<file path="config.mk">
export PLATFORM = asap7
export DESIGN_NAME = lift_ter_mac_flat
export DESIGN_NICKNAME = d
export VERILOG_FILES = /design/src/rtl/lift_ter_mac_if.sv /design/src/rtl/lift_ter_mac.sv /design/src/flat_wrapper.sv
export SDC_FILE = /design/constraint.sdc
export NUM_CORES = 1
export LEC_CHECK = 0
export BUFFER_PORTS_ARGS = -buffer_cell BUFx2_ASAP7_75t_R
export CAP_MARGIN = 20
export CORE_MARGIN = 0.5
export CORE_UTILIZATION = 32
export CORNER = BC
export CTS_CLUSTER_DIAMETER = 30
export DETAILED_ROUTE_END_ITERATION = 10
export GPL_ROUTABILITY_DRIVEN = 0
export PLACE_DENSITY = 0.62
export SYNTH_ARGS = -nofsm -noshare
export SYNTH_HDL_FRONTEND = slang
export SYNTH_SLANG_ARGS = --single-unit
</file>
<file path="constraint.sdc">
# times in ps, capacitances in fF
create_clock -name clk -period 162 [get_ports clk]
set_input_delay 24.3 -clock clk [delete_from_list [all_inputs] [get_ports clk]]
set_output_delay 24.3 -clock clk [all_outputs]
set_load 5 [all_outputs]
</file>
<file path="src/rtl/lift_ter_mac_if.sv">
// lift_ter_mac_if: handshake and data bundle for the ternary lifting MAC.
// The master side (producer/consumer of the block) drives start, the
// coefficient pairs and out_ready; the slave side (lift_ter_mac) drives
// in_ready, acc, out_valid and busy.
// Optional feature macro: LIFT_TER_INVCHK_EN adds the sticky err flag.
interface lift_ter_mac_if;
  logic       start;
  logic [3:0] phi_pair;
  logic [3:0] coef_pair;
  logic       in_valid;
  logic       in_ready;
  logic [1:0] acc;
  logic       out_valid;
  logic       out_ready;
  logic       busy;
`ifdef LIFT_TER_INVCHK_EN
  logic       err;

  modport master (
    output start, phi_pair, coef_pair, in_valid, out_ready,
    input  in_ready, acc, out_valid, busy, err
  );

  modport slave (
    input  start, phi_pair, coef_pair, in_valid, out_ready,
    output in_ready, acc, out_valid, busy, err
  );
`else
  modport master (
    output start, phi_pair, coef_pair, in_valid, out_ready,
    input  in_ready, acc, out_valid, busy
  );

  modport slave (
    input  start, phi_pair, coef_pair, in_valid, out_ready,
    output in_ready, acc, out_valid, busy
  );
`endif
endinterface

</file>
<file path="src/rtl/lift_ter_mac.sv">
// lift_ter_mac: ternary (mod 3) dot-product engine used for the inverse-Phi1
// lifting step. Two coefficient pairs are multiplied and accumulated per
// accepted beat; after N_PAIRS beats the mod-3 sum is held until consumed.
// Ternary codes: 00=0, 01=+1, 10=-1, 11=invalid (treated as 0).
// Optional feature macro: LIFT_TER_INVCHK_EN adds a sticky err output that
// flags any accepted slot carrying the invalid code 11.
module lift_ter_mac #(
  parameter int N_PAIRS = 351,
  parameter int CW      = 9
) (
  input  logic           clk,
  input  logic           rst,
  lift_ter_mac_if.slave  bus
);

  typedef enum logic [1:0] {
    S_IDLE = 2'd0,
    S_RUN  = 2'd1,
    S_DONE = 2'd2
  } state_t;

  localparam logic [CW-1:0] LAST_IDX = CW'(N_PAIRS - 1);

  state_t        r_state;
  state_t        w_nextState;
  logic [1:0]    r_acc;
  logic [1:0]    w_nextAcc;
  logic [CW-1:0] r_cnt;
  logic [CW-1:0] w_nextCnt;
  logic [1:0]    w_prodHi;
  logic [1:0]    w_prodLo;
  logic [1:0]    w_sum;

  // Map a ternary code to its residue 0/1/2, folding the invalid code to 0.
  function automatic logic [1:0] ternVal(input logic [1:0] code);
    return (code == 2'b11) ? 2'b00 : code;
  endfunction

  // Mod-3 product of two ternary codes: zero if either is zero, +1 if the
  // signs agree, -1 otherwise.
  function automatic logic [1:0] ternMul(input logic [1:0] a, input logic [1:0] b);
    logic [1:0] va;
    logic [1:0] vb;
    va = ternVal(a);
    vb = ternVal(b);
    if ((va == 2'b00) || (vb == 2'b00)) begin
      return 2'b00;
    end else if (va == vb) begin
      return 2'b01;
    end else begin
      return 2'b10;
    end
  endfunction

  // Mod-3 sum of two residues, kept inside the 2-bit encoding.
  function automatic logic [1:0] ternAdd(input logic [1:0] a, input logic [1:0] b);
    logic [2:0] s;
    s = {1'b0, ternVal(a)} + {1'b0, ternVal(b)};
    if (s >= 3'd3) begin
      s = s - 3'd3;
    end
    return s[1:0];
  endfunction

  // Per-beat products and the running sum they produce.
  always_comb begin
    w_prodHi = ternMul(bus.phi_pair[3:2], bus.coef_pair[3:2]);
    w_prodLo = ternMul(bus.phi_pair[1:0], bus.coef_pair[1:0]);
    w_sum    = ternAdd(ternAdd(r_acc, w_prodHi), w_prodLo);
  end

`ifdef LIFT_TER_INVCHK_EN
  logic r_err;
  logic w_nextErr;
  logic w_hasInvalid;

  // Any slot of an accepted beat carrying code 11 raises the sticky flag.
  always_comb begin
    w_hasInvalid = (bus.phi_pair[3:2]  == 2'b11) || (bus.phi_pair[1:0]  == 2'b11) ||
                   (bus.coef_pair[3:2] == 2'b11) || (bus.coef_pair[1:0] == 2'b11);
  end
`endif

  // Next-state and datapath updates; hold everything unless a transition fires.
  always_comb begin
    w_nextState = r_state;
    w_nextAcc   = r_acc;
    w_nextCnt   = r_cnt;
`ifdef LIFT_TER_INVCHK_EN
    w_nextErr   = r_err;
`endif
    case (r_state)
      S_IDLE: begin
        if (bus.start) begin
          w_nextState = S_RUN;
          w_nextAcc   = 2'b00;
          w_nextCnt   = '0;
`ifdef LIFT_TER_INVCHK_EN
          w_nextErr   = 1'b0;
`endif
        end
      end
      S_RUN: begin
        if (bus.in_valid) begin
          w_nextAcc = w_sum;
          w_nextCnt = r_cnt + CW'(1);
`ifdef LIFT_TER_INVCHK_EN
          w_nextErr = r_err | w_hasInvalid;
`endif
          if (r_cnt == LAST_IDX) begin
            w_nextState = S_DONE;
          end
        end
      end
      S_DONE: begin
        if (bus.out_ready) begin
          w_nextState = S_IDLE;
        end
      end
      default: begin
        w_nextState = S_IDLE;
      end
    endcase
  end

  // State, accumulator and beat counter registers with asynchronous clear.
  always_ff @(posedge clk or negedge rst) begin
    if (!rst) begin
      r_state <= S_IDLE;
      r_acc   <= 2'b00;
      r_cnt   <= '0;
    end else begin
      r_state <= w_nextState;
      r_acc   <= w_nextAcc;
      r_cnt   <= w_nextCnt;
    end
  end

`ifdef LIFT_TER_INVCHK_EN
  // Sticky invalid-code flag, cleared by an accepted start or by reset.
  always_ff @(posedge clk or negedge rst) begin
    if (!rst) begin
      r_err <= 1'b0;
    end else begin
      r_err <= w_nextErr;
    end
  end

  assign bus.err = r_err;
`endif

  assign bus.in_ready  = (r_state == S_RUN);
  assign bus.out_valid = (r_state == S_DONE);
  assign bus.busy      = (r_state != S_IDLE);
  assign bus.acc       = r_acc;

endmodule
</file>
<file path="src/flat_wrapper.sv">
// flat-port wrapper written by rule: the top's interface ports become plain ports
module lift_ter_mac_flat 
#(
  parameter int N_PAIRS = 351,
  parameter int CW      = 9
)
  (clk, rst, bus_start, bus_phi_pair, bus_coef_pair, bus_in_valid, bus_out_ready, bus_in_ready, bus_acc, bus_out_valid, bus_busy);
  lift_ter_mac_if bus_i ();
  input  logic clk;
  input  logic rst;
  input wire logic [$bits(bus_i.start)-1:0] bus_start;
  input wire logic [$bits(bus_i.phi_pair)-1:0] bus_phi_pair;
  input wire logic [$bits(bus_i.coef_pair)-1:0] bus_coef_pair;
  input wire logic [$bits(bus_i.in_valid)-1:0] bus_in_valid;
  input wire logic [$bits(bus_i.out_ready)-1:0] bus_out_ready;
  output wire logic [$bits(bus_i.in_ready)-1:0] bus_in_ready;
  output wire logic [$bits(bus_i.acc)-1:0] bus_acc;
  output wire logic [$bits(bus_i.out_valid)-1:0] bus_out_valid;
  output wire logic [$bits(bus_i.busy)-1:0] bus_busy;
  assign bus_i.start = bus_start;
  assign bus_i.phi_pair = bus_phi_pair;
  assign bus_i.coef_pair = bus_coef_pair;
  assign bus_i.in_valid = bus_in_valid;
  assign bus_i.out_ready = bus_out_ready;
  assign bus_in_ready = bus_i.in_ready;
  assign bus_acc = bus_i.acc;
  assign bus_out_valid = bus_i.out_valid;
  assign bus_busy = bus_i.busy;
  lift_ter_mac #(.N_PAIRS(N_PAIRS), .CW(CW)) u_core (.clk(clk), .rst(rst), .bus(bus_i));
endmodule
</file>
==> flow_summary.json, run 1 <==
{
  "die_area_um2": 57.0,
  "die_y_um": 7.55,
  "synth.cell_area_um2": 13.7,
  "wirelength_um": 256,
  "fin_ws_ps": -8.70,
  "drive_gt1_share_pct": 45.2,
  "r2r-end": "u_core.r_cnt[6]",
  "fin_util_pct": 45.5,
  "clock_sinks": 13,
  "htree_levels": 1,
  "outcome": "finished with violations",
  "cap_violations": 0,
  "synthXorXnorAreaFrac_pct": 8.50,
  "syn_to_final_growth_pct": 39.3,
  "drt-pass1-iter-count": 2,
  "vias": 1088,
  "yosys.area_share.simple_pct": 34.8,
  "avgSynthCellArea_um2": 0.132,
  "switching_share_pct": 37.6,
  "synth_top_area_share_pct": 35.9,
  "avgRoutedWirePerCell_um": 1.26,
  "total_power_w": 0.000865,
  "rows": 24,
  "gr-total-overflow": 0,
  "whs_ps": 6.56,
  "grt_usage_pct": 6.14,
  "yosys.area_share.adder_pct": 0,
  "synth_ff_type": "DFFASRHQNx1",
  "clockRootBuffer": "BUFx2",
  "numCtsBuffers": 3,
  "synthTopCellsByCount": "INVx1, DFFASRHQNx1, AND2x2",
  "yosysWarnings": 1,
  "power-per-cell-area_nw_per_um2": 45300,
  "fin_skew_ps": 1.79,
  "grt_max_degree": 14,
  "r2r_start": "u_core.r_state[0]",
  "combinationalPowerShare_pct": 62.6,
  "peakVddDrop_v": 0.00644,
  "clk_path_buf_depth": 2,
  "synth_compound_area_share_pct": 13.8,
  "crit_arrival_ps": 189,
  "drv_slew": 0,
  "worstSkewPairLatency_ps": 30,
  "yosysMostFrequentCell": "INVx1",
  "start_util_pct": 32.7,
  "antenna_cells": 0,
  "end_kind": "flip-flop",
  "synth_area_leaders": "DFFASRHQNx1, AND2x2, OR4x1, OR3x1, INVx1",
  "drc": 0,
  "tns_ps": -34.7,
  "syn_inst": 104,
  "worstSetupPathType": "reg -> reg",
  "final-hold-violation-count": 0,
  "timing.fmax_mhz": 5860,
  "grt_pass1_vias": 1130,
  "cts_tree": "built",
  "final-setup-viol-count": 9,
  "synth_comb_area_leader": "simple AND/OR/NAND/NOR gates",
  "relSlewSlack_pct": 86.5,
  "regToRegSetupSlack_ps": -9,
  "io_buffers": 17,
  "ys_types": 33,
  "vias_per_cell": 5.36,
  "cp-start-kind": "flip-flop",
  "grt_pass1_wl_um": 444,
  "pwr-share-seq_pct": 29.1,
  "internal_power_w": 0.000540,
  "p_leak_nw": 11.7,
  "p_sw_w": 0.000325,
  "ys_ff_latch": 13,
  "p_clk_share_pct": 8.3,
  "hpwl_um": 211,
  "clkTransAtPathRegs_ps": 17,
  "ios": 18,
  "violations": "setup timing",
  "period_minus_slack_ps": 171,
  "required_ps": 180,
  "drt_iter0_markers": 36,
  "ys_seq_area_share_pct": 35.9,
  "cp_max_fo": 5,
  "coreArea_um2": 42.0,
  "die_w_um": 7.55,
  "period_share_pct": 105,
  "rr_worst_depth": 6,
  "startpoint": "u_core.r_state[0]",
  "async_flop_share_pct": 100,
  "fin_nets": 169,
  "worst-slew-pin-transition_ps": 43.4,
  "synth_top_area_cell": "DFFASRHQNx1",
  "ant_nets": 0,
  "hold_path_class": "in -> async",
  "grt_setup_unrepaired": "true"
}
==> critical path, stage by stage (launching register included) <==
cell and delay, ps:
DFFASRHQNx1 47, AND2x2 19, AO21x2 22, NAND3x2 16, OR3x1 21, XOR2x1 17, AND2x2 15
==> logic make-up after synthesis <==
| kind of cell | Yosys count |
|---|---|
| AND/OR/NAND/NOR | 48 |
| XOR/XNOR | 7 |
| flip-flops | 13 |
| other | 1 |
| AO/OA/AOI/OAI | 16 |
| buffers and inverters | 19 |
==> what timing repair did <==
action / CTS / global route
hold endpoints to repair: 13 / 0
hold buffers: 1 / 0
endpoints found under the setup margin: 9 / 15
setup buffers: 2 / 0
resized for setup: 8 / 6
pin swaps: 7 / 4
==> cell usage in the layout (no fill, tap or decap), types with 2 or more instances in the layout <==
cell type    instances
BUFx2               18
BUFx3               18
INVx1               15
DFFASRHQNx1         13
TIEHIx1             13
AND2x2               9
OR3x1                8
OR4x1                7
NAND2x1              5
OAI21x1              4
AND3x1               4
BUFx6f               4
XOR2x2               3
AO21x1               3
AND4x1               3
INVx2                2
NOR2x1               2
OR4x2                2
AND4x2               2
OA21x2               2
XOR2x1               2
==> metal layers <==
metal	global-route usage, %	wire [um]	share of wire (%)	up-vias
M5	2.31	12	4.7	0
M2	12.2	90	35	576
M1	-	-	-	444
M3	12.9	135	53	49
M7	0	0	0	-
M6	0	0	0	0
M4	2.34	17	6.6	19
==> state kept, by name, indices dropped and copies added, names as in the netlist <==
register and count:
u_core.r_state 2, u_core.r_cnt 9, u_core.bus.acc 2
==> worst max path at each step <==
| stage | end | slack, ps | depth (start not counted) |
|---|---|---|---|
| 6_report | u_core.r_cnt[6] | -9 | 6 |
| 5_1_grt | u_core.r_cnt[6] | -14 | 6 |
| 4_1_cts | u_core.r_cnt[6] | -9 | 6 |
| 3_5_place_dp | u_core.bus.acc[0] | -11 | 7 |
| 3_3_place_gp | u_core.bus.acc[0] | -9 | 7 |
| 2_1_floorplan | u_core.r_cnt[8] | -12 | 5 |
==> area by class of cell <==
| cell class | instances | area [um^2] |
|---|---|---|
| multi-input combinational | 71 | 7.90 |
| timing repair buffer | 36 | 3.18 |
| tap | 48 | 1.40 |
| fill | 233 | 22.9 |
| clock buffer | 4 | 0.292 |
| tie | 13 | 0.569 |
| sequential | 13 | 4.93 |
| inverter | 18 | 0.846 |
==> through the flow <==
stage | worst slack (ps) | cells | area [um^2]
after detailed placement | -11.1 | 197 | 18.3
after global routing | -14.3 | 203 | 19.1
after CTS | -9.30 | 203 | 19.0
after floorplan | -11.7 | 116 | 14.2
final | -8.70 | 203 | 19.1
after global placement | -8.92 | 197 | 18.3
==> power by group through the flow <==
| stage | Combinational [W] | Sequential [W] | Clock [W] |
|---|---|---|---|
| floorplan | 0.000338 | 0.000273 | 0 |
| global placement | 0.000509 | 0.000256 | 0 |
| detailed placement | 0.000513 | 0.000256 | 0 |
| CTS | 0.000535 | 0.000252 | 0.0000736 |
| global route | 0.000562 | 0.000256 | 0.0000779 |
| finish | 0.000542 | 0.000252 | 0.0000719 |
No activity file was read; power rests on OpenSTA's default activity.
==> run 2, diff against run 1 <==
--- a/config.mk
+++ b/config.mk
@@ -5,7 +5,7 @@
 export SDC_FILE = /design/constraint.sdc
 export NUM_CORES = 1
 export LEC_CHECK = 0
-export BUFFER_PORTS_ARGS = -buffer_cell BUFx2_ASAP7_75t_R
+export BUFFER_PORTS_ARGS = -buffer_cell BUFx3_ASAP7_75t_R
 export CAP_MARGIN = 20
 export CORE_MARGIN = 0.5
 export CORE_UTILIZATION = 32
==> run 2 against run 1 <==
  * The run still ends with setup timing unresolved
  * Highest routed layer unchanged
  * Sequential cell count unchanged
  * Worst hold slack lost 6.0 ps
  * Register-to-register slack improved by 2 ps
  * Critical path type unchanged
  * Fmax is 1.5% higher
  * Non-clock buffer count increased by 3
  * Sequential share of layout area fell by 0.65 points
  * Critical path depth unchanged
  * Clock skew rose by 0.30 ps
==> flow_summary.json, run 2 (synthesized netlist as in run 1, its figures left out) <==
{
  "drive_gt1_share_pct": 46.2,
  "drc": 0,
  "outcome": "finished with violations",
  "hold_path_class": "in -> async",
  "clkTransAtPathRegs_ps": 19,
  "die_y_um": 7.55,
  "clockRootBuffer": "BUFx2",
  "combinationalPowerShare_pct": 63.2,
  "grt_usage_pct": 6.00,
  "end_kind": "flip-flop",
  "relSlewSlack_pct": 88.2,
  "worstSkewPairLatency_ps": 31,
  "die_w_um": 7.55,
  "start_util_pct": 32.7,
  "clk_path_buf_depth": 2,
  "period_minus_slack_ps": 168,
  "cap_violations": 0,
  "critPathMostFrequentCell": "AND2x2",
  "gr-total-overflow": 0,
  "worstSetupPathType": "reg -> reg",
  "slowest_delay_ps": 47,
  "grt_setup_unrepaired": "true",
  "vias_per_cell": 5.37,
  "rr_worst_depth": 6,
  "p_leak_nw": 12.4,
  "worst-slew-pin-transition_ps": 37.9,
  "crit_slowest_cell": "DFFASRHQNx1",
  "vias": 1107,
  "instances_no_fill": 206,
  "grt_pass1_wl_um": 452,
  "most-common-layout-cells": "BUFx3, INVx1, DFFASRHQNx1, TIEHIx1",
  "drt_iter0_markers": 20,
  "avgRoutedWirePerCell_um": 1.23,
  "startpoint": "u_core.r_state[0]",
  "final_common_cell": "BUFx3",
  "cts_tree": "built",
  "regArea_um2": 4.93,
  "ios": 18,
  "hpwl_um": 214,
  "dp_cells": 197,
  "fin_util_pct": 46.7,
  "regToRegSetupSlack_ps": -6,
  "coreArea_um2": 42.0,
  "io_buffers": 17,
  "htree_levels": 1,
  "post_dp_cell_area_um2": 18.5,
  "timing.fmax_mhz": 5940,
  "violations": "setup timing",
  "critPathCapture": "u_core.r_cnt[6]",
  "rows": 24,
  "largest_register_ffs": 9,
  "tns_ps": -25.9,
  "period_share_pct": 104,
  "stdcell_area_um2": 19.6,
  "numCtsBuffers": 3,
  "p_clk_share_pct": 8.3,
  "die_area_um2": 57.0,
  "wirelength_um": 253,
  "p_sw_w": 0.000330,
  "cp_max_fo": 5,
  "cp-start-kind": "flip-flop",
  "final-hold-violation-count": 0,
  "final-setup-viol-count": 7,
  "r2r_start": "u_core.r_state[0]",
  "switching_share_pct": 37.4,
  "fin_skew_ps": 2.09,
  "ant_nets": 0,
  "pwr-share-seq_pct": 28.5,
  "n_fill_cell": 216,
  "internal_power_w": 0.000551,
  "required_ps": 180,
  "antenna_cells": 0,
  "crit_chain": "AND2x2, AO21x2, NAND3x2, OR3x1, XOR2x1, AND2x2",
  "syn_to_final_growth_pct": 42.9,
  "crit_arrival_ps": 186,
  "regMostFlops": "u_core.r_cnt",
  "drv_slew": 0,
  "multi_input_area_um2": 8.06,
  "drt-pass1-iter-count": 3,
  "fin_nets": 172,
  "grt_max_degree": 14,
  "r2r-end": "u_core.r_cnt[6]",
  "clock_sinks": 13,
  "peakVddDrop_v": 0.00659,
  "power-per-cell-area_nw_per_um2": 44900,
  "grt_pass1_vias": 1139,
  "fin_ws_ps": -6.24
}
run 2: cell types whose count changed in the layout (fill, tap and decap cells not counted), sizes merged:
cell,change
BUF,+3
run 2: cell type report:
class / count / share of cell area, %
multi-input cells: 71 / 41.1
inverters: 18 / 4.31
repair buffers: 39 / 17.9
flip-flops and latches: 13 / 25.1
clock buffers: 4 / 1.49
well taps: 48 / 7.14
tie cells: 13 / 2.90
run 2: metal layers:
layer / routed length (um) / track usage (%)
M7: 0 / 0
M6: 0 / 0
M5: 10 / 1.85
M4: 10 / 1.32
M3: 135 / 12.9
M2: 96 / 12.8
run 2: power groups by stage:
stage	combinational (W)	sequential, W	clock, W
finish	0.000556	0.000251	0.0000731
CTS	0.000554	0.000252	0.0000729
global placement	0.000518	0.000255	0
floorplan	0.000338	0.000273	0
global route	0.000580	0.000255	0.0000766
detailed placement	0.000523	0.000256	0
run 2: worst min-delay path by stage:
stage | startpoint | endpoint | slack, ps | cells after the start
6_report | rst | u_core.r_state[1] | 0.6 | 2
5_1_grt | rst | u_core.r_state[1] | 1 | 2
4_1_cts | rst | u_core.r_state[1] | 1 | 2
3_5_place_dp | rst | u_core.r_state[1] | 29 | 1
3_3_place_gp | rst | u_core.r_state[1] | 29 | 1
2_1_floorplan | rst | u_core.bus.acc[0] | 7 | 0
run 2: stage by stage:
| step | total power (W) | setup slack [ps] | hold slack [ps] |
|---|---|---|---|
| after floorplan | 0.000611 | -11.7 | 7.40 |
| after global placement | 0.000774 | -7.01 | 28.6 |
| after detailed placement | 0.000780 | -8.50 | 28.7 |
| after CTS | 0.000878 | -7.38 | 1.42 |
| after global routing | 0.000912 | -9.94 | 1.47 |
| final | 0.000880 | -6.24 | 0.578 |
run 2: critical path, delay by kind of cell (launching register included):
kind	cells	cell delay [ps]
and+or+nand+nor	4	68
AOI/OAI and AO/OA	1	22
xor gates and xnor gates	1	17
DFF	1	47
run 2: what timing repair did:
action / CTS / global route
pin swaps: 7 / 4
endpoints found under the hold margin: 13 / 0
endpoints found under the setup margin: 9 / 10
resized for setup: 5 / 2
setup buffers: 5 / 0
hold buffers: 1 / 0
==> run 3, diff against run 2 <==
--- a/config.mk
+++ b/config.mk
@@ -8,12 +8,13 @@
 export BUFFER_PORTS_ARGS = -buffer_cell BUFx3_ASAP7_75t_R
 export CAP_MARGIN = 20
 export CORE_MARGIN = 0.5
-export CORE_UTILIZATION = 32
+export CORE_UTILIZATION = 48
 export CORNER = BC
 export CTS_CLUSTER_DIAMETER = 30
 export DETAILED_ROUTE_END_ITERATION = 10
 export GPL_ROUTABILITY_DRIVEN = 0
-export PLACE_DENSITY = 0.62
+export PLACE_DENSITY = 0.82
+export REMOVE_ABC_BUFFERS = 1
 export SYNTH_ARGS = -nofsm -noshare
 export SYNTH_HDL_FRONTEND = slang
 export SYNTH_SLANG_ARGS = --single-unit
==> run 3 against run 2 <==
  * The run still ends with setup timing unresolved
  * Design area grew 0.89%
  * Total power grew 3.7%
  * Register-to-register slack is essentially flat
  * Global-route usage grew 3.4 points
  * Sequential cell count is the same
  * Clock power grew 1%
  * Sequential share of layout area shrank 0.22 points
  * Via count grew 7.3%
  * Highest routed layer unchanged
  * Critical path type unchanged
==> flow_summary.json, run 3 (synthesized netlist as in run 1, its figures left out) <==
{
  "period_minus_slack_ps": 170,
  "period_share_pct": 105,
  "fin_skew_ps": 1.69,
  "clkTransAtPathRegs_ps": 18,
  "hold_path_class": "in -> async",
  "regMostFlops": "u_core.r_cnt",
  "fin_ws_ps": -7.59,
  "clock_sinks": 13,
  "fin_nets": 176,
  "die_area_um2": 40.3,
  "power-per-cell-area_nw_per_um2": 46200,
  "post_dp_cell_area_um2": 18.0,
  "cp_max_fo": 4,
  "rows": 19,
  "cts_tree": "built",
  "violations": "setup timing",
  "grt_setup_unrepaired": "true",
  "startpoint": "u_core.r_state[0]",
  "crit_arrival_ps": 188,
  "dp_cells": 184,
  "syn_to_final_growth_pct": 44.2,
  "total_power_w": 0.000913,
  "rr_worst_depth": 6,
  "crit_slowest_cell": "DFFASRHQNx1",
  "relSlewSlack_pct": 89.1,
  "numCtsBuffers": 3,
  "timing.fmax_mhz": 5900,
  "io_buffers": 17,
  "tns_ps": -53.7,
  "ios": 18,
  "start_util_pct": 50.5,
  "final-hold-violation-count": 0,
  "drt_iter0_markers": 12,
  "r2r-end": "u_core.r_cnt[6]",
  "stdcell_area_um2": 19.8,
  "drive_gt1_share_pct": 46.9,
  "cp-start-kind": "flip-flop",
  "p_leak_nw": 13.1,
  "cap_violations": 0,
  "clockRootBuffer": "BUFx2",
  "grt_usage_pct": 9.37,
  "clk_path_buf_depth": 2,
  "n_fill_cell": 135,
  "worstSkewPairLatency_ps": 31,
  "drv_slew": 0,
  "end_kind": "flip-flop",
  "hpwl_um": 209,
  "peakVddDrop_v": 0.0215,
  "grt_pass1_vias": 1153,
  "instances_no_fill": 200,
  "worstSetupPathType": "reg -> reg",
  "drt-pass1-iter-count": 3,
  "critPathMostFrequentCell": "AND2x2",
  "r2r_start": "u_core.r_state[0]",
  "gr-total-overflow": 0,
  "die_w_um": 6.35,
  "final_common_cell": "BUFx3",
  "most-common-layout-cells": "BUFx3, INVx1, DFFASRHQNx1, TIEHIx1, OR3x1",
  "avgRoutedWirePerCell_um": 1.45,
  "wirelength_um": 290,
  "fin_util_pct": 72.9,
  "coreArea_um2": 27.1,
  "largest_register_ffs": 9,
  "vias": 1188,
  "drc": 0,
  "worst-slew-pin-transition_ps": 34.7,
  "vias_per_cell": 5.94,
  "grt_max_degree": 14,
  "ant_nets": 0,
  "regToRegSetupSlack_ps": -8,
  "die_y_um": 6.35,
  "htree_levels": 1,
  "final-setup-viol-count": 12,
  "grt_pass1_wl_um": 488,
  "antenna_cells": 0,
  "outcome": "finished with violations",
  "slowest_delay_ps": 49,
  "crit_chain": "AND2x2, AO21x2, NAND3x2, OR3x1, XOR2x1, AND2x2",
  "required_ps": 181
}
run 3: cell count changes in the layout (fill, tap and decap cells not counted):
cell,before,now
AND2x2,8,7
AND2x4,1,2
AND3x1,4,5
AND3x4,1,0
BUFx3,36,37
BUFx6f,2,5
run 3: cell type report:
type | instances | area [um^2] | share of cell area [%]
clock buffers | 4 | 0.292 | 1.47
inverters | 18 | 0.846 | 4.27
multi-input cells | 71 | 8.00 | 40.5
flip-flops and latches | 13 | 4.93 | 24.9
well taps | 38 | 1.11 | 5.60
tie cells | 13 | 0.569 | 2.87
repair buffers | 43 | 4.04 | 20.4
run 3: power by group:
| group | total [W] | internal (W) | switching (W) |
|---|---|---|---|
| Clock | 0.0000741 | 0.0000329 | 0.0000412 |
| Sequential | 0.000254 | 0.000202 | 0.0000517 |
| Combinational | 0.000585 | 0.000333 | 0.000252 |
run 3: per-stage QoR:
stage | hold WS, ps | setup WS, ps
finish | 0.369 | -7.59
global route | 0.0284 | -11.9
CTS | 0.473 | -10.0
detailed placement | 28.8 | -19.6
global placement | 28.8 | -15.0
floorplan | 7.40 | -14.5
run 3: repair_timing:
item                                    4_1_cts  5_1_grt
resized for setup                             5        5
hold endpoints to repair                     13        0
setup buffers                                 9        4
hold buffers                                  1        0
endpoints found under the setup margin       14       16
gates cloned                                  0        0
pin swaps                                    17        8
run 3: worst max-delay path: cells and delay by family, from the launching register on:
| family | cells | cell delay, ps |
|---|---|---|
| xor gates and xnor gates | 1 | 17 |
| AOI/OAI and AO/OA | 1 | 22 |
| and+or+nand+nor | 4 | 68 |
| DFF | 1 | 49 |
run 3: worst max path at each step:
stage,slack (ps),to
final,-8,u_core.r_cnt[6]
after global routing,-12,u_core.r_cnt[6]
after CTS,-10,u_core.r_cnt[6]
after detailed placement,-20,u_core.r_cnt[7]
after global placement,-15,u_core.r_cnt[8]
after floorplan,-14,u_core.r_cnt[8]
run 3: per-layer routing:
metal	routed length, um	up-vias	global-route usage (%)
M4	27	15	3.20
M5	5	0	1.81
M7	0	-	0
M2	93	648	20.2
M6	0	0	0
M3	163	68	20.4
M1	-	457	-
